<file path="src/rtl/sync_fifo_param.sv">
// sync_fifo_param: single-clock parametrised FIFO with level, threshold flags and error pulses.
// Optional FIFO_FWFT_EN selects first-word fall-through read data; default is registered read.
`default_nettype none

module sync_fifo_param #(
  parameter int DATA_WIDTH    = 8,
  parameter int ADDR_WIDTH    = 4,
  parameter int AFULL_THRESH  = 12,
  parameter int AEMPTY_THRESH = 2
) (
  input  logic                  clk,
  input  logic                  rst,
  input  logic                  winc,
  input  logic                  rinc,
  input  logic [DATA_WIDTH-1:0] writeData,
  output logic [DATA_WIDTH-1:0] readData,
  output logic                  full,
  output logic                  empty,
  output logic                  almost_full,
  output logic                  almost_empty,
  output logic [ADDR_WIDTH:0]   level,
  output logic                  overflow,
  output logic                  underflow
);

  localparam int              c_DEPTH  = 2 ** ADDR_WIDTH;
  localparam logic [ADDR_WIDTH:0] c_AFULL  = (ADDR_WIDTH+1)'(AFULL_THRESH);
  localparam logic [ADDR_WIDTH:0] c_AEMPTY = (ADDR_WIDTH+1)'(AEMPTY_THRESH);

  logic [DATA_WIDTH-1:0] r_mem [c_DEPTH];

  logic [ADDR_WIDTH:0] r_wptr;
  logic [ADDR_WIDTH:0] r_rptr;
  logic [ADDR_WIDTH:0] r_level;
  logic                r_full;
  logic                r_empty;
  logic                r_afull;
  logic                r_aempty;
  logic                r_ovf;
  logic                r_unf;

  logic                w_wr_acc;
  logic                w_rd_acc;
  logic [ADDR_WIDTH:0] w_wptr_nxt;
  logic [ADDR_WIDTH:0] w_rptr_nxt;
  logic [ADDR_WIDTH:0] w_level_nxt;

  // Acceptance uses the registered flags, i.e. the state before the edge.
  assign w_wr_acc    = winc && !r_full;
  assign w_rd_acc    = rinc && !r_empty;
  assign w_wptr_nxt  = r_wptr + {{ADDR_WIDTH{1'b0}}, w_wr_acc};
  assign w_rptr_nxt  = r_rptr + {{ADDR_WIDTH{1'b0}}, w_rd_acc};
  assign w_level_nxt = w_wptr_nxt - w_rptr_nxt;

  always_ff @(posedge clk) begin
    if (w_wr_acc) begin
      r_mem[r_wptr[ADDR_WIDTH-1:0]] <= writeData;
    end
  end

  always_ff @(posedge clk or posedge rst) begin
    if (rst) begin
      r_wptr   <= '0;
      r_rptr   <= '0;
      r_level  <= '0;
      r_full   <= 1'b0;
      r_empty  <= 1'b1;
      r_afull  <= 1'b0;
      r_aempty <= 1'b1;
      r_ovf    <= 1'b0;
      r_unf    <= 1'b0;
    end else begin
      r_wptr   <= w_wptr_nxt;
      r_rptr   <= w_rptr_nxt;
      r_level  <= w_level_nxt;
      r_full   <= (w_wptr_nxt == {~w_rptr_nxt[ADDR_WIDTH], w_rptr_nxt[ADDR_WIDTH-1:0]});
      r_empty  <= (w_wptr_nxt == w_rptr_nxt);
      r_afull  <= (w_level_nxt >= c_AFULL);
      r_aempty <= (w_level_nxt <= c_AEMPTY);
      r_ovf    <= winc && r_full;
      r_unf    <= rinc && r_empty;
    end
  end

`ifdef FIFO_FWFT_EN
  // Head entry is visible combinationally; forced to zero while empty so reset reads clean.
  assign readData = r_empty ? '0 : r_mem[r_rptr[ADDR_WIDTH-1:0]];
`else
  logic [DATA_WIDTH-1:0] r_rdata;

  always_ff @(posedge clk or posedge rst) begin
    if (rst) begin
      r_rdata <= '0;
    end else if (w_rd_acc) begin
      r_rdata <= r_mem[r_rptr[ADDR_WIDTH-1:0]];
    end
  end

  assign readData = r_rdata;
`endif

  assign full         = r_full;
  assign empty        = r_empty;
  assign almost_full  = r_afull;
  assign almost_empty = r_aempty;
  assign level        = r_level;
  assign overflow     = r_ovf;
  assign underflow    = r_unf;

endmodule

`default_nettype wire

</file>
<file path="config.mk">
export PLATFORM = asap7
export DESIGN_NAME = sync_fifo_param
export DESIGN_NICKNAME = d
export VERILOG_FILES = /design/src/rtl/sync_fifo_param.sv
export SDC_FILE = /design/constraint.sdc
export NUM_CORES = 1
export LEC_CHECK = 0
export BUFFER_PORTS_ARGS = -buffer_cell BUFx4_ASAP7_75t_R
export CAP_MARGIN = 40
export CORE_ASPECT_RATIO = 1.25
export CORE_MARGIN = 3
export CORE_UTILIZATION = 62
export CORNER = BC
export CTS_CLUSTER_SIZE = 40
export DETAILED_ROUTE_END_ITERATION = 8
export PLACE_DENSITY_LB_ADDON = 0.15
export SYNTH_ARGS = -nofsm -noshare
export SYNTH_HDL_FRONTEND = slang
export SYNTH_SLANG_ARGS = --single-unit
export TNS_END_PERCENT = 100
</file>
<file path="constraint.sdc">
# times in ps, capacitances in fF
create_clock -name clk -period 440 [get_ports clk]
set_input_delay 66 -clock clk [delete_from_list [all_inputs] [get_ports clk]]
set_output_delay 66 -clock clk [all_outputs]
set_load 0.5 [all_outputs]
</file>
<file path="asap7_excerpts/config.mk">
# From asap7/config.mk (excerpt)
# The design's config.mk overrides what is set with ?=.
export DONT_USE_CELLS          = *x1p*_ASAP7* *xp*_ASAP7*
export DONT_USE_CELLS          += SDF* ICG*
export IO_PLACER_H             ?= M4
export IO_PLACER_V             ?= M5
export MIN_ROUTING_LAYER       ?= M2
export MIN_CLK_ROUTING_LAYER   ?= M4
export MAX_ROUTING_LAYER       ?= M7
</file>
<file path="asap7_excerpts/tech.lef">
# From asap7/lef/asap7_tech_1x_201209.lef (excerpt)
LAYER M2
  TYPE ROUTING ;
  DIRECTION HORIZONTAL ;
  WIDTH 0.018 ;
  PITCH 0.045 0.036 ;
END M2
LAYER M3
  TYPE ROUTING ;
  DIRECTION VERTICAL ;
  PITCH 0.036 ;
  WIDTH 0.018 ;
END M3
LAYER M4
  TYPE ROUTING ;
  DIRECTION HORIZONTAL ;
  PITCH 0.048 ;
  WIDTH 0.024 ;
END M4
LAYER M5
  TYPE ROUTING ;
  DIRECTION VERTICAL ;
  PITCH 0.048 ;
  WIDTH 0.024 ;
END M5
LAYER M6
  TYPE ROUTING ;
  DIRECTION HORIZONTAL ;
  PITCH 0.064 ;
  WIDTH 0.032 ;
END M6
LAYER M7
  TYPE ROUTING ;
  DIRECTION VERTICAL ;
  PITCH 0.064 ;
  WIDTH 0.032 ;
  TYPE ROUTING ;
  DIRECTION VERTICAL ;
END M7
# From asap7/lef/asap7sc7p5t_28_R_1x_220121a.lef (excerpt)
SITE asap7sc7p5t
  CLASS CORE ;
  SIZE 0.054 BY 0.270 ;
END asap7sc7p5t
</file>
<file path="asap7_excerpts/setRC.tcl">
# From asap7/setRC.tcl (excerpt)
# Resistance in kohm and capacitance in fF, per um of wire. Final timing uses extracted values instead.
set_layer_rc -layer M2 -resistance 4.62311E-02 -capacitance 1.84542E-01
set_layer_rc -layer M3 -resistance 3.63251E-02 -capacitance 1.53955E-01
set_layer_rc -layer M4 -resistance 2.03083E-02 -capacitance 1.89434E-01
set_layer_rc -layer M5 -resistance 1.93005E-02 -capacitance 1.71593E-01
set_layer_rc -layer M6 -resistance 1.18619E-02 -capacitance 1.76146E-01
set_layer_rc -layer M7 -resistance 1.25311E-02 -capacitance 1.47030E-01
set_wire_rc -signal -resistance 3.23151E-02 -capacitance 1.73323E-01
set_wire_rc -clock -resistance 5.13971E-02 -capacitance 1.44549E-01
</file>
<file path="asap7_excerpts/cells.lib">
/* Parts of the Liberty data used for synthesis and timing (excerpt, values as in the source). It
   holds, for a selection of cell families, the type with the most instances after synthesis (run
   1). Some cells of the worst setup path after layout (run 1) are included. Some of that path's
   arcs have their delay table, in full. Of an arc's conditions, only those that set its delay on
   the path are kept. The other tables are samples, cut to their first index points. All files have
   the units and conditions of the first. Other cells, attributes and tables are omitted. */
/* asap7/lib/NLDM/asap7sc7p5t_AO_RVT_FF_nldm_211120.lib.gz */
library (asap7sc7p5t_AO_RVT_FF_nldm_211120) {
  delay_model : table_lookup;
  capacitive_load_unit (1,ff);
  leakage_power_unit : "1pW";
  time_unit : "1ps";
  voltage_unit : "1V";
  input_threshold_pct_fall : 50;
  input_threshold_pct_rise : 50;
  nom_temperature : 0;
  nom_voltage : 0.77;
  output_threshold_pct_fall : 50;
  output_threshold_pct_rise : 50;
  slew_lower_threshold_pct_fall : 10;
  slew_lower_threshold_pct_rise : 10;
  slew_upper_threshold_pct_fall : 90;
  slew_upper_threshold_pct_rise : 90;
  operating_conditions (PVT_0P77V_0C) {
    process : 1;
    temperature : 0;
    voltage : 0.77;
  }
  lu_table_template (delay_template_7x7_x1) {
    variable_1 : input_net_transition;
    variable_2 : total_output_net_capacitance;
  }
  cell (AO21x1_ASAP7_75t_R) {
    area : 0.08748;
    leakage_power () {
      value : 82.0151;
    }
    pin (Y) {
      direction : output;
      function : "(A1 * A2) + (B)";
      max_capacitance : 46.08;
    }
    pin (A1) {
      direction : input;
      capacitance : 0.620008;
    }
    pin (A2) {
      direction : input;
      capacitance : 0.634173;
    }
    pin (B) {
      direction : input;
      capacitance : 0.634463;
    }
  }
  cell (AO221x1_ASAP7_75t_R) {
    area : 0.1458;
    pin (Y) {
      direction : output;
      function : "(A1 * A2) + (B1 * B2) + (C)";
      max_capacitance : 46.08;
      timing () {
        related_pin : "C";
        timing_sense : positive_unate;
        timing_type : combinational;
        when : "(A1 * !A2 * !B1 * !B2)";
        cell_rise (delay_template_7x7_x1) {
          index_1 ("5, 10, 20, 40, 80, 160, 320");
          index_2 ("0.72, 1.44, 2.88, 5.76, 11.52, 23.04, 46.08");
          values ( \
            "13.4807, 15.7211, 19.7444, 27.4206, 42.5689, 72.7625, 133.066", \
            "15.1117, 17.3482, 21.3707, 29.0675, 44.1842, 74.401, 134.704", \
            "17.8943, 20.1265, 24.1616, 31.8582, 47.0046, 77.2128, 137.52", \
            "21.8654, 24.1632, 28.2528, 36.0039, 51.1448, 81.3528, 141.668", \
            "27.0919, 29.5094, 33.659, 41.4184, 56.6382, 86.8842, 147.215", \
            "33.73, 36.3483, 40.6917, 48.4312, 63.6048, 93.8714, 154.247", \
            "41.6837, 44.7089, 49.4187, 57.4, 72.5969, 102.829, 163.633" \
          );
        }
      }
    }
    pin (A1) {
      direction : input;
      capacitance : 0.524398;
    }
    pin (A2) {
      direction : input;
      capacitance : 0.490212;
    }
    pin (B1) {
      direction : input;
      capacitance : 0.570435;
    }
    pin (B2) {
      direction : input;
      capacitance : 0.537586;
    }
    pin (C) {
      direction : input;
      capacitance : 0.534412;
    }
  }
}
/* asap7/lib/NLDM/asap7sc7p5t_INVBUF_RVT_FF_nldm_220122.lib.gz */
library (asap7sc7p5t_INVBUF_RVT_FF_nldm_211120) {
  cell (INVx1_ASAP7_75t_R) {
    area : 0.04374;
    leakage_power () {
      value : 32.6162;
    }
    pin (Y) {
      direction : output;
      function : "!A";
      max_capacitance : 46.08;
    }
    pin (A) {
      direction : input;
      capacitance : 0.683716;
    }
  }
}
/* asap7/lib/NLDM/asap7sc7p5t_SIMPLE_RVT_FF_nldm_211120.lib.gz */
library (asap7sc7p5t_SIMPLE_RVT_FF_nldm_250407) {
  lu_table_template (delay_template_7x7) {
    variable_1 : input_net_transition;
    variable_2 : total_output_net_capacitance;
  }
  cell (FAx1_ASAP7_75t_R) {
    area : 0.20412;
    pin (CON) {
      direction : output;
      function : "(!A * !B) + (!A * !CI) + (!B * !CI)";
      max_capacitance : 46.08;
      timing () {
        related_pin : "B";
        timing_sense : negative_unate;
        timing_type : combinational;
        when : "(!A * CI)";
        cell_rise (delay_template_7x7) {
          index_1 ("5, 10, 20, 40, 80, 160, 320");
          index_2 ("0.72, 1.44, 2.88, 5.76, 11.52, 23.04, 46.08");
          values ( \
            "14.9759, 18.8182, 26.2972, 41.0202, 70.279, 128.663, 245.347", \
            "16.3148, 20.2073, 27.7432, 42.5337, 71.8352, 130.242, 246.927", \
            "19.2649, 23.1567, 30.7468, 45.6211, 74.9843, 133.427, 250.156", \
            "24.4961, 29.095, 36.9912, 51.918, 81.3386, 139.82, 256.619", \
            "31.6941, 37.6216, 47.7828, 64.6741, 94.174, 152.795, 269.568", \
            "41.9526, 49.5705, 62.6041, 84.5851, 119.745, 178.89, 295.66", \
            "57.4258, 66.7997, 83.5005, 111.883, 157.553, 229.452, 348.176" \
          );
        }
      }
    }
    pin (SN) {
      direction : output;
      function : "(A * B * !CI) + (A * !B * CI) + (!A * B * CI) + (!A * !B * !CI)";
      max_capacitance : 46.08;
    }
    pin (A) {
      direction : input;
      capacitance : 2.04328;
    }
    pin (B) {
      direction : input;
      capacitance : 2.24198;
    }
    pin (CI) {
      direction : input;
      capacitance : 1.65129;
    }
  }
  cell (NAND2x1_ASAP7_75t_R) {
    area : 0.08748;
    cell_leakage_power : 73.0228;
    leakage_power () {
      value : 73.0228;
    }
    pin (Y) {
      direction : output;
      function : "(!A) + (!B)";
      max_capacitance : 46.08;
      timing () {
        related_pin : "A";
        timing_sense : negative_unate;
        timing_type : combinational;
        cell_rise (delay_template_7x7) {
          index_1 ("5, 10, 20, 40, 80, 160, 320");
          index_2 ("0.72, 1.44, 2.88, 5.76, 11.52, 23.04, 46.08");
          values ( \
            "7.75494, 9.7572, 13.6493, 21.2951, 36.4812, 66.7706, 127.311", \
            "9.39398, 11.4082, 15.3268, 23.0008, 38.2052, 68.507, 129.047", \
            "12.2943, 14.6909, 18.764, 26.4519, 41.6977, 72.0438, 132.584", \
            "16.4925, 19.5726, 24.8797, 33.49, 48.736, 79.0879, 139.679", \
            "22.6271, 26.6672, 33.6571, 44.9163, 62.784, 93.2773, 153.858", \
            "31.9254, 37.2873, 46.4897, 61.2265, 84.8613, 121.191, 182.38", \
            "47.13, 54.009, 65.6682, 85.2453, 116.418, 164.373, 238.201" \
          );
        }
      }
    }
    pin (A) {
      direction : input;
      capacitance : 1.07898;
    }
    pin (B) {
      direction : input;
      capacitance : 1.08055;
    }
  }
}
/* asap7/lib/NLDM/asap7sc7p5t_SEQ_RVT_FF_nldm_220123.lib */
library (asap7sc7p5t_SEQ_RVT_FF_nldm_220123) {
  power_lut_template (passive_power_template_7x1) {
    variable_1 : input_transition_time;
  }
  cell (DFFHQNx1_ASAP7_75t_R) {
    area : 0.2916;
    leakage_power () {
      value : 150.698;
    }
    pin (QN) {
      direction : output;
      function : "IQN";
      max_capacitance : 46.08;
    }
    pin (CLK) {
      direction : input;
      capacitance : 0.52201;
      internal_power () {
        when : "(!D * !QN)";
        fall_power (passive_power_template_7x1) {
          index_1 ("5, 10");
          values ( \
            "0.729938, 0.724046" \
          );
        }
      }
    }
    pin (D) {
      direction : input;
      capacitance : 0.62135;
    }
    ff (IQN,IQNN) {
      clocked_on : "CLK";
      next_state : "!D";
    }
  }
}
</file>
Word-level counts from Yosys, hierarchy flattened
Memories as Yosys holds them, arrays and structs flattened. A register that Yosys moved wholly into a read port is not among the register bits.
Index checks and enable logic that the tools add are counted.
{ "word_totals": {"mem_bits_rw": 128, "regBits": 21, "input_bits": 12, "elab_cells": 26, "memories": 1} }
{ "memory_table": {"columns": ["memory", "depth", "width", "read_ports", "rd_ports_with_merged_regs", "wr", "line", "text"], "rows": [
  ["r_mem", 16, 8, 1, 1, 1, "30", "logic [DATA_WIDTH-1:0] r_mem [c_DEPTH];"]
]} }
{ "op_classes": {"addsub": 3, "n_bitwise": 1, "muxes": 2, "eq_ne": 2, "n_reduce_logical": 6, "order_cmp": 2} }
{ "ops": {"columns": ["cell", "n"], "rows": [
  ["$add A5 B1 Y5", 2],
  ["$eq A5 B5 Y1", 2],
  ["$ge A5 B4 Y1 const B", 1],
  ["$le A5 B2 Y1 const B", 1],
  ["$sub A5 B5 Y5", 1],
  ["$logic_and A1 B1 Y1", 4],
  ["$logic_not A1 Y1", 2],
  ["$mux W1", 2],
  ["$not A1 Y1", 1]
]} }

Logic depth before layout (Yosys ltp)
Gate-level depths: netlist (run 1).
{ "logic_depth": {"word_depth": 5, "ltp_mapped": 15, "mapped_depth_nobuf": 13} }

Least setup slack after synthesis (run 1)
No wires, ideal clock.
{ "synth_path": {"kind": "in2reg", "from": "input rinc", "to": "register r_afull (netlist: almost_full)", "cell_stages": 13, "arrival_ps": 323.1, "path_slack_ps": 102.3, "n_path_buf": 1, "path_cell_list": "AND2x2 -> BUFx2 -> NAND2x1 -> XNOR2x2 -> INVx1 -> FAx1 -> INVx1 -> FAx1 -> AND5x1 -> AO221x1 -> XOR2x2 -> AND2x2 -> OR3x1"} }
{ "synth_via": {"elab_chain_len": 4} }
{ "synth_lines": {"columns": ["item", "line", "text"], "rows": [
  ["from (decl)", "14", "input logic rinc,"],
  ["$logic_and A1 B1 Y1", "50", "assign w_rd_acc = rinc && !r_empty;"],
  ["$add A5 B1 Y5", "52", "assign w_rptr_nxt = r_rptr + {{ADDR_WIDTH{1'b0}}, w_rd_acc};"],
  ["named net w_rptr_nxt[1]", "45", "logic [ADDR_WIDTH:0] w_rptr_nxt;"],
  ["$sub A5 B5 Y5", "53", "assign w_level_nxt = w_wptr_nxt - w_rptr_nxt;"],
  ["named net w_level_nxt[3]", "46", "logic [ADDR_WIDTH:0] w_level_nxt;"],
  ["$ge A5 B4 Y1", "78", "r_afull <= (w_level_nxt >= c_AFULL);"],
  ["to (signal assigned)", "78", null],
  ["to (decl)", "37", "logic r_afull;"]
]} }
The timed path passes the listed nets, and every way through them passes these cells.

Worst setup path after layout (run 1)
{ "layout_path": {"from": "register r_rptr[0]", "to": "register r_afull (netlist: almost_full)"} }
{ "layout_via": {"elab_chain_len": 3} }
{ "layout_lines": {"columns": ["item", "line", "text"], "rows": [
  ["from (decl)", "33", "logic [ADDR_WIDTH:0] r_rptr;"],
  ["from (signal assigned)", "74", "r_rptr <= w_rptr_nxt;"],
  ["$add A5 B1 Y5", "52", null],
  ["named net w_rptr_nxt[1]", "45", null],
  ["$sub A5 B5 Y5", "53", null],
  ["named net w_level_nxt[3]", "46", null],
  ["$ge A5 B4 Y1", "78", null]
]} }
The timed path passes the listed nets, and every way through them passes these cells.

Cells and area after synthesis (run 1), for the excerpt's cell types
{ "synth_cells_by_type": {"columns": ["cell", "n", "area_um2"], "rows": [
  ["DFFHQNx1", 128, 37.325],
  ["NAND2x1", 115, 10.060],
  ["AO21x1", 99, 8.661],
  ["INVx1", 99, 4.330],
  ["FAx1", 2, 0.408],
  ["AO221x1", 1, 0.146],
  ["types not in the excerpt (29)", 423, 49.543],
  ["total", 867, 110.473]
]} }

Worst setup path after layout (run 1), arc by arc
With extracted wires. A load is pins plus wire; the timer also models wire resistance, so a delay can differ from the table's value at that load.
{ "layout_launch": {"kind": "reg2reg", "launch_clock_arrival_ps": 61.2} }
{ "layout_path_arcs": {"columns": ["cell", "arc", "edge_in_out", "wire_delay_in_ps", "input_slew_ps", "fanout", "load_cap_fF", "arc_delay_ps"], "rows": [
  ["DFFASRHQNx1", "CLK->QN", "rise->rise", 0.0, 11.3, 21, 16.22, 85.1],
  ["INVx1", "A->Y", "rise->fall", 1.9, 109.3, 2, 1.95, 20.9],
  ["NAND2x1", "A->Y", "fall->rise", 0.1, 29.7, 1, 1.07, 15.7],
  ["XNOR2x2", "B->Y", "rise->rise", 0.1, 16.4, 2, 1.47, 23.5],
  ["INVx1", "A->Y", "rise->fall", 0.1, 9.4, 1, 2.47, 10.1],
  ["FAx1", "B->CON", "fall->rise", 0.3, 14.8, 5, 3.68, 33.3],
  ["INVx1", "A->Y", "rise->fall", 0.1, 56.6, 1, 2.35, 18.4],
  ["FAx1", "B->CON", "fall->rise", 0.2, 24.2, 3, 2.08, 27.7],
  ["AND5x1", "C->Y", "rise->rise", 0.2, 39.8, 1, 0.59, 32.9],
  ["AO221x1", "C->Y", "rise->rise", 0.0, 12.5, 1, 1.48, 18.1],
  ["XOR2x2", "B->Y", "rise->rise", 0.2, 14.7, 3, 2.00, 27.7],
  ["AND2x2", "B->Y", "rise->rise", 0.2, 10.8, 1, 0.75, 15.0],
  ["OR3x1", "C->Y", "rise->rise", 0.1, 6.5, 1, 0.74, 11.4]
]} }
{ "layout_path_end": {"arrival_ps": 404.4, "t_required_ps": 488.4, "path_slack_ps": 84.0} }

==> results.sh, run 1 <==
export IMPL_clk_latency_ps=63
export IMPL_r2r_start="r_rptr[0]$_DFF_PP0_"
export IMPL_grt_pass1_wl_um=3420
export IMPL_skew_ps=3.99
export IMPL_synth_compound_area_frac=0.229
export IMPL_arrival_ps=404
export IMPL_fin_nets=900
export IMPL_multi_input_area_sq_um=52.9
export IMPL_cts_num_sinks=157
export IMPL_p_per_area_nw_per_um2=28800
export IMPL_syn_area_sq_um=110
export IMPL_globalRouteOverflowTotal=0
export IMPL_dieWidth_um=17.9
export IMPL_wire_per_inst_um=2.16
export IMPL_finalCriticalPeriod_ps=356
export IMPL_reg2reg_slack_ps=84
export IMPL_critPathKind="reg2reg"
export IMPL_synth_adder_area_share=0.00370
export IMPL_synthArstFlopShare=0.185
export IMPL_dr_pass1_iters=4
export IMPL_holdCritStartpoint="rinc"
export IMPL_core_area_sq_um=173
export IMPL_std_cell_rows=54
export IMPL_grt_pass1_vias=6823
export IMPL_setup_viol=0
export IMPL_p_comb_frac=0.481
export IMPL_internal_power_mw=2.28
export IMPL_yosys_register_bits=157
export IMPL_place_congestion=0.562
export IMPL_cp_common_cell="INVx1"
export IMPL_ys_seq_area_frac=0.437
export IMPL_fin_setup_tns_ps=0
export IMPL_postCtsSetupBuffers=0
export IMPL_ys_types=35
export IMPL_holdBufCountCts=0
export IMPL_layout_drive_gt1_share=0.271
export IMPL_cp_max_fo=21
export IMPL_instances_no_fill=1007
export IMPL_r2r_end="almost_full$_DFF_PP0_"
export IMPL_die_area_sq_um=375
export IMPL_route_m3_wl_um=1140
export IMPL_drv_slew=0
export IMPL_antenna_left=0
export IMPL_critPathTopFamily="flip-flops"
export IMPL_start_util=0.638
export IMPL_io_pins=31
export IMPL_grt_max_degree=85
export IMPL_drt_initial_drc_count=232
export IMPL_p_sw_frac=0.339
export IMPL_clockPowerShare=0.159
export IMPL_die_h_um=20.9
export IMPL_synth_comb_area_leader="simple AND/OR/NAND/NOR gates"
export IMPL_p_switching_mw=1.17
export IMPL_worst_path_buf_inv=3
export IMPL_avgSynthCellArea_sq_um=0.127
export IMPL_cp_slowest_cell="DFFASRHQNx1"
export IMPL_path_clk_slew_ps=12
export IMPL_rr_worst_depth=12
export IMPL_vias=7426
export IMPL_yosys_warnings=1
export IMPL_cts_htree_levels=4
export IMPL_syn_instance_count=867
export IMPL_pre_cts_slack_ps=72.7
export IMPL_cp_end_kind="register"
export IMPL_root_buffer="BUFx4"
export IMPL_hpwl_um=1540
export IMPL_port_buffers=30
export IMPL_drcViolationCount=0
export IMPL_hold_end="underflow$_DFF_PP0_"
export IMPL_synthSimpleGateAreaFrac=0.229
export IMPL_register_area_sq_um=48.3
export IMPL_cts_tree="built"
export IMPL_ir_drop_mv=7.63
export IMPL_status="complete, no violations"
export IMPL_n_fill_cell=891
export IMPL_min_period_over_period=0.809
export IMPL_p_leak_nw=70.4
export IMPL_synthToLayoutAreaGrowth_pct=8.27
export IMPL_hold_violations=0
export IMPL_synth_xor_area_share=0.0176
export IMPL_grt_total_usage=0.0703
export IMPL_fin_ws_ps=84.0
export IMPL_wl_m2_um=777
export IMPL_cts_buffers=17
export IMPL_min_delay_path_depth=2
export IMPL_maxSlewHeadroom=0.551
export IMPL_wl_m4_um=213
export IMPL_tightest_slew_ps=144
export IMPL_start_kind="register"
export IMPL_cts_resized=0
export IMPL_seqPwrFrac=0.360
export IMPL_crit_chain="INVx1, NAND2x1, XNOR2x2, INVx1, FAx1, INVx1, FAx1, AND5x1, AO221x1, XOR2x2, AND2x2, OR3x1"
export IMPL_synth_main_ff_cell="DFFHQNx1"
export IMPL_worstPathRequired_ps=488
export IMPL_clockBufferDepth=2
export IMPL_hold_path_class="in2reg"
export IMPL_critPathMaxStageDelay_ps=85
export IMPL_fmax_mhz=2810
export IMPL_post_route_util=0.691
export IMPL_wirelength_um=2180
export IMPL_dp_cells=975
export IMPL_rsz0062_at_grt="false"
export IMPL_post_drt_via_cell_ratio=7.37
export IMPL_diodes=0
export IMPL_drv_cap=0
-- per-layer routing --
metal	up-vias	GRT usage	share of wire
M7	-	0	0
M6	0	0	0
M5	0	0.0156	0.019
M4	46	0.0184	0.098
M3	423	0.154	0.52
M2	4075	0.150	0.36
M1	2882	-	-
-- placed cells by master (no fill, tap or decap), drive strengths merged, types with 4 or more instances in the layout --
cell type  count
NOR2          50
DFFASRHQN     29
DFFHQN       128
AO21          99
NAND2        116
OR2            4
AND3          36
BUF           63
OA21          67
XNOR2          8
TIEHI         29
XOR2           4
OA211         66
INV          105
AND2          23
AND4           5
OR3           44
-- power groups by stage --
stage | Combinational [mW] | Sequential, mW | Clock, mW
2_1_floorplan | 1.51 | 1.21 | 0
3_3_place_gp | 1.63 | 1.25 | 0
3_5_place_dp | 1.65 | 1.26 | 0
4_1_cts | 1.65 | 1.24 | 0.552
5_1_grt | 1.72 | 1.26 | 0.569
6_report | 1.66 | 1.24 | 0.550
-- per-stage QoR --
stage	hold slack, ps	cell area [sq um]	total power [mW]
after floorplan	43.0	112	2.72
after global placement	44.2	114	2.88
after detailed placement	44.2	114	2.90
after CTS	21.0	120	3.45
after global routing	18.3	120	3.55
final	22.5	120	3.45
-- area by class of cell --
class | count | area share
Inverter | 99 | 0.0362
Clock buffer | 26 | 0.0435
Tie cell | 29 | 0.0106
Tap cell | 108 | 0.0263
Clock inverter | 6 | 0.00439
Sequential cell | 157 | 0.404
Timing Repair Buffer | 37 | 0.0324
Multi-Input combinational cell | 545 | 0.443
-- how the worst max path moves through the flow --
stage	from	endpoint	slack [ps]	cells past startpoint
final	r_rptr[0]$_DFF_PP0_	almost_full$_DFF_PP0_	84	12
after global routing	r_rptr[0]$_DFF_PP0_	almost_full$_DFF_PP0_	73	12
after CTS	r_rptr[0]$_DFF_PP0_	almost_full$_DFF_PP0_	83	12
after detailed placement	winc	almost_full$_DFF_PP0_	73	12
after global placement	winc	almost_full$_DFF_PP0_	80	12
after floorplan	rinc	almost_full$_DFF_PP0_	102	13
-- synthesized netlist by cell type (all sizes together) (2+ instances only) --
master,instances,share of area
OR3,44,0.035
OR5,2,0.0021
OR2,4,0.0032
DFFHQN,128,0.34
AOI21,2,0.0021
NOR2,50,0.040
XNOR2,8,0.012
XOR2,4,0.0058
OA31,2,0.0040
AND2,23,0.018
OA211,66,0.070
INV,99,0.039
DFFASRHQN,29,0.10
AND5,2,0.0021
AND3,36,0.029
AO21,99,0.078
AO32,3,0.0032
FA,2,0.0037
OAI21,3,0.0032
AND4,5,0.0046
NAND2,116,0.092
BUF,65,0.044
OA21,67,0.062
-- registers in the layout, summed over array words and instances, names as in the netlist --
name          cells
r_wptr            5
r_rptr            5
readData          8
almost_empty      1
full              1
overflow          1
almost_full       1
underflow         1
level             5
r_mem           128
empty             1
-- cells by family after synthesis --
| family | count (synthesis) |
|---|---|
| other cells | 1 |
| fa+ha+maj | 2 |
| compound gates | 246 |
| simple gates | 285 |
| buf+inv | 164 |
| flops | 157 |
| xor+xnor | 12 |
(Power assumes the default switching activity.)
==> inputs of run 2 (changes only) <==
CORE_UTILIZATION = 56   (was 62)
clock period = 290 ps   (was 440 ps; I/O delays follow)
==> results.sh, run 2 (synthesis results as in run 1) <==
export IMPL_placed_cell_area_sq_um=116
export IMPL_largest_reg_flops=128
export IMPL_min_period_over_period=0.993
export IMPL_fin_setup_tns_ps=0
export IMPL_place_congestion=0.542
export IMPL_critPathMaxStageDelay_ps=50
export IMPL_wirelength_um=2280
export IMPL_cp_max_fo=5
export IMPL_antenna_left=0
export IMPL_cts_buffers=17
export IMPL_p_leak_nw=73.6
export IMPL_dr_pass1_iters=4
export IMPL_final_common_cell="DFFHQNx1"
export IMPL_status="complete, no violations"
export IMPL_p_sw_frac=0.340
export IMPL_rr_worst_depth=13
export IMPL_post_route_util=0.638
export IMPL_hold_violations=0
export IMPL_holdBufCountCts=0
export IMPL_dieWidth_um=18.6
export IMPL_p_comb_frac=0.491
export IMPL_diodes=0
export IMPL_cts_htree_levels=4
export IMPL_use_m4=0.0173
export IMPL_path_clk_slew_ps=16
export IMPL_arrival_ps=336
export IMPL_cp_slowest_cell="DFFASRHQNx1"
export IMPL_worstPathRequired_ps=338
export IMPL_globalRouteOverflowTotal=0
export IMPL_multi_input_area_sq_um=53.1
export IMPL_fmax_mhz=3470
export IMPL_cts_num_sinks=157
export IMPL_grt_util_m2=0.145
export IMPL_tightest_slew_ps=164
export IMPL_die_h_um=21.7
export IMPL_maxSlewHeadroom=0.488
export IMPL_mostFrequentLayoutCells="128 x DFFHQNx1, 115 x NAND2x1, 99 x AO21x1"
export IMPL_cts_tree="built"
export IMPL_ir_drop_mv=12.7
export IMPL_p_per_area_nw_per_um2=43900
export IMPL_drv_cap=0
export IMPL_port_buffers=30
export IMPL_start_kind="register"
export IMPL_grt_max_degree=67
export IMPL_seqPwrFrac=0.341
export IMPL_clockBufferDepth=2
export IMPL_min_delay_path_depth=2
export IMPL_stdcell_area_sq_um=123
export IMPL_n_fill_cell=1022
export IMPL_grt_pass1_wl_um=3560
export IMPL_grt_total_usage=0.0675
export IMPL_grt_pass1_vias=6989
export IMPL_setup_viol=0
export IMPL_cp_end_kind="register"
export IMPL_grt_busiest_layer="M3"
export IMPL_skew_ps=5.03
export IMPL_critPathKind="reg2reg"
export IMPL_p_total_mw=5.40
export IMPL_std_cell_rows=57
export IMPL_vias=7556
export IMPL_hold_path_class="in2reg"
export IMPL_start_util=0.573
export IMPL_drt_initial_drc_count=159
export IMPL_drcViolationCount=0
export IMPL_fin_nets=929
export IMPL_drv_slew=0
export IMPL_finalCriticalPeriod_ps=288
export IMPL_hpwl_um=1580
export IMPL_wire_per_inst_um=2.19
export IMPL_root_buffer="BUFx4"
export IMPL_rsz0062_at_grt="true"
export IMPL_die_area_sq_um=403
export IMPL_clockPowerShare=0.168
export IMPL_clk_latency_ps=64
export IMPL_layout_drive_gt1_share=0.296
export IMPL_internal_power_mw=3.57
export IMPL_io_pins=31
export IMPL_post_drt_via_cell_ratio=7.25
export IMPL_p_switching_mw=1.83
export IMPL_core_area_sq_um=193
export IMPL_crit_chain="NAND2x2, XNOR2x2, INVx2, NAND2x1, FAx1, INVx1, FAx1, INVx1, OA31x2, AO221x1, XOR2x2, AND2x2, OR3x1"
export IMPL_globalRoutem3Util=0.148
export IMPL_synthToLayoutAreaGrowth_pct=11.3
export IMPL_register_area_sq_um=48.3
export IMPL_whs_ps=9.56
-- run 2: changes by cell type in the layout (fill, tap and decap cells not counted) --
cell	change
AND2x2	-2
AND2x4	+2
BUFx12	-1
BUFx2	-4
BUFx24	+1
BUFx3	+29
BUFx5	-1
BUFx6f	+1
INVx1	-2
INVx2	+2
INVx3	-1
INVx6	+5
-- run 2: path summary, 6_finish.rpt --
check                                        from                       to  slack (ps)
max in group asynchronous                     rst  readData[1]$_DFFE_PP0P_         213
setup / recovery                   full$_DFF_PP0_    almost_full$_DFF_PP0_           2
setup reg to reg                   full$_DFF_PP0_    almost_full$_DFF_PP0_           2
min in group asynchronous                     rst       level[0]$_DFF_PP0_          10
hold reg to reg            r_mem[10][2]$_DFFE_PP_   r_mem[10][2]$_DFFE_PP_          45
hold / removal                       writeData[6]    r_mem[0][6]$_DFFE_PP_          10
-- run 2: per-stage QoR --
stage	std cells	worst slack [ps]
6_report	1042	1.96
5_1_grt	1042	-5.57
4_1_cts	1040	0.0558
3_5_place_dp	1008	-8.71
3_3_place_gp	1008	-5.45
2_1_floorplan	895	-17.0
-- run 2: area by class of cell --
type                       instances  area share
tap                              114      0.0270
multi-input combinational        545       0.432
sequential                       157       0.393
timing repair buffer              66      0.0515
inverter                          99      0.0355
tie                               29      0.0103
clock inverter                    10     0.00842
clock buffer                      22      0.0426
-- run 2: power by group through the flow --
stage	logic (mW)	registers [mW]	clock network (mW)
finish	2.65	1.84	0.906
global route	2.77	1.86	0.931
CTS	2.64	1.84	0.909
detailed placement	2.63	1.87	0
global placement	2.59	1.86	0
floorplan	2.31	1.84	0
-- run 2: timing repair --
item | 4_1_cts | 5_1_grt
gates resized for setup | 1 | 0
cloned | 0 | 0
setup buffers | 0 | 2
setup endpoints to repair | 1 | 2
-- run 2: worst max-delay path, delay by kind of cell, from the launching register on --
kind	cells	cell delay, ps
xor+xnor	2	55
simple gates	4	50
buf+inv	3	31
fa+ha+maj	2	45
flops	1	50
compound gates	2	42
-- run 2: per-layer routing --
| layer | wire [um] | vias up |
|---|---|---|
| M2 | 808 | 4171 |
| M7 | 0 | - |
| M6 | 0 | 0 |
| M4 | 230 | 31 |
| M5 | 37 | 0 |
| M1 | - | 2940 |
| M3 | 1200 | 414 |
==> inputs of run 3 (changes only) <==
CORE_UTILIZATION = 62   (was 56)
clock period = 300 ps   (was 290 ps; I/O delays follow)
==> results.sh, run 3 (synthesis results as in run 1) <==
export IMPL_status="complete, no violations"
export IMPL_dr_pass1_iters=4
export IMPL_drv_slew=0
export IMPL_post_drt_via_cell_ratio=7.25
export IMPL_maxSlewHeadroom=0.582
export IMPL_wl_m4_um=233
export IMPL_whs_ps=13.2
export IMPL_rsz0062_at_grt="false"
export IMPL_tightest_slew_ps=134
export IMPL_hpwl_um=1540
export IMPL_start_kind="register"
export IMPL_skew_ps=4.89
export IMPL_critPathKind="reg2reg"
export IMPL_root_buffer="BUFx4"
export IMPL_min_period_over_period=0.971
export IMPL_p_per_area_nw_per_um2=42900
export IMPL_cts_htree_levels=4
export IMPL_hold_violations=0
export IMPL_arrival_ps=339
export IMPL_worstPathRequired_ps=347
export IMPL_diodes=0
export IMPL_fin_setup_tns_ps=0
export IMPL_antenna_left=0
export IMPL_finalCriticalPeriod_ps=291
export IMPL_clockBufferDepth=2
export IMPL_r2r_end="almost_full$_DFF_PP0_"
export IMPL_place_congestion=0.582
export IMPL_drcViolationCount=0
export IMPL_path_clk_slew_ps=13
export IMPL_final_common_cell="DFFHQNx1"
export IMPL_cts_tree="built"
export IMPL_setup_viol=0
export IMPL_drt_initial_drc_count=174
export IMPL_hold_end="r_mem[2][1]$_DFFE_PP_"
export IMPL_r2r_start="empty$_DFF_PP1_"
export IMPL_die_area_sq_um=375
export IMPL_cp_end_kind="register"
export IMPL_grt_max_degree=119
export IMPL_cts_buffers=17
export IMPL_reg2reg_slack_ps=9
export IMPL_clk_latency_ps=63
export IMPL_cts_num_sinks=157
export IMPL_std_cell_rows=54
export IMPL_layout_drive_gt1_share=0.290
export IMPL_fmax_mhz=3430
export IMPL_holdCritStartpoint="writeData[1]"
export IMPL_die_h_um=20.9
export IMPL_dieWidth_um=17.9
export IMPL_ir_drop_mv=9.68
export IMPL_largest_reg_flops=128
export IMPL_mostFrequentLayoutCells="128 x DFFHQNx1, 115 x NAND2x1, 99 x AO21x1"
export IMPL_p_leak_nw=73.9
export IMPL_rr_worst_depth=12
export IMPL_globalRouteOverflowTotal=0
export IMPL_vias=7449
export IMPL_cp_max_fo=3
export IMPL_drv_cap=0
export IMPL_route_m3_wl_um=1180
export IMPL_grt_pass1_vias=6891
export IMPL_io_pins=31
export IMPL_start_util=0.638
export IMPL_port_buffers=30
export IMPL_hold_path_class="in2reg"
export IMPL_min_delay_path_depth=2
export IMPL_synthToLayoutAreaGrowth_pct=11.5
export IMPL_core_area_sq_um=173
export IMPL_grt_pass1_wl_um=3510
export IMPL_grt_total_usage=0.0718
export IMPL_wire_per_inst_um=2.17
export IMPL_wl_m2_um=772
export IMPL_wirelength_um=2230
export IMPL_fin_nets=921
export IMPL_n_fill_cell=897
## run 3: metrics by stage
stage	utilization	worst slack [ps]	area [sq um]	cells	power [mW]
2_1_floorplan	-	-7.03	112	895	4.01
4_1_cts	0.708	6.03	123	1025	5.26
3_5_place_dp	0.666	1.67	115	993	4.32
6_report	0.711	8.78	123	1028	5.29
5_1_grt	0.711	1.04	123	1028	5.44
3_3_place_gp	0.666	5.01	115	993	4.28
## run 3: worst max path at each step
stage	startpoint	end	slack (ps)
floorplan	full$_DFF_PP0_	almost_full$_DFF_PP0_	-7
global placement	winc	almost_full$_DFF_PP0_	5
detailed placement	winc	almost_full$_DFF_PP0_	2
CTS	full$_DFF_PP0_	almost_full$_DFF_PP0_	6
global route	r_rptr[1]$_DFF_PP0_	readData[1]$_DFFE_PP0P_	1
finish	empty$_DFF_PP1_	almost_full$_DFF_PP0_	9
## run 3: per-layer routing
metal	up-vias	GRT usage	part of all wire
M1	2924	-	-
M2	4031	0.154	0.35
M3	448	0.156	0.53
M4	46	0.0193	0.10
M5	0	0.0163	0.018
M6	0	0	0
M7	-	0	0
## run 3: cell type report
type / instances / area (sq um) / area share
Multi-Input combinational cell: 545 / 53.1 / 0.431
Clock buffer: 27 / 6.44 / 0.0523
Tie cell: 29 / 1.27 / 0.0103
Timing Repair Buffer: 58 / 5.85 / 0.0475
Sequential cell: 157 / 48.3 / 0.392
Clock inverter: 5 / 0.700 / 0.00568
Inverter: 99 / 4.36 / 0.0354
Tap cell: 108 / 3.15 / 0.0256
## run 3: where the power goes
part | internal [mW] | total (mW) | switching (mW)
Clock | 0.627 | 0.956 | 0.329
Sequential | 1.52 | 1.80 | 0.275
Combinational | 1.38 | 2.53 | 1.15
## run 3: timing repair
action / CTS / global route
hold endpoints to repair: 0 / 1
hold buffers: 0 / 1
setup endpoints to repair: 0 / 1
setup buffers: 0 / 1
gates resized for setup: 0 / 1
## run 3: worst max-delay path, cell delays in order, from the launching register on
cell	delay [ps]
DFFASRHQNx1	49
AND2x4	20
NAND2x1	8
XNOR2x2	22
INVx1	10
FAx1	22
INVx1	15
FAx1	25
AND5x1	33
AO221x1	18
XOR2x2	27
AND2x2	15
OR3x1	11
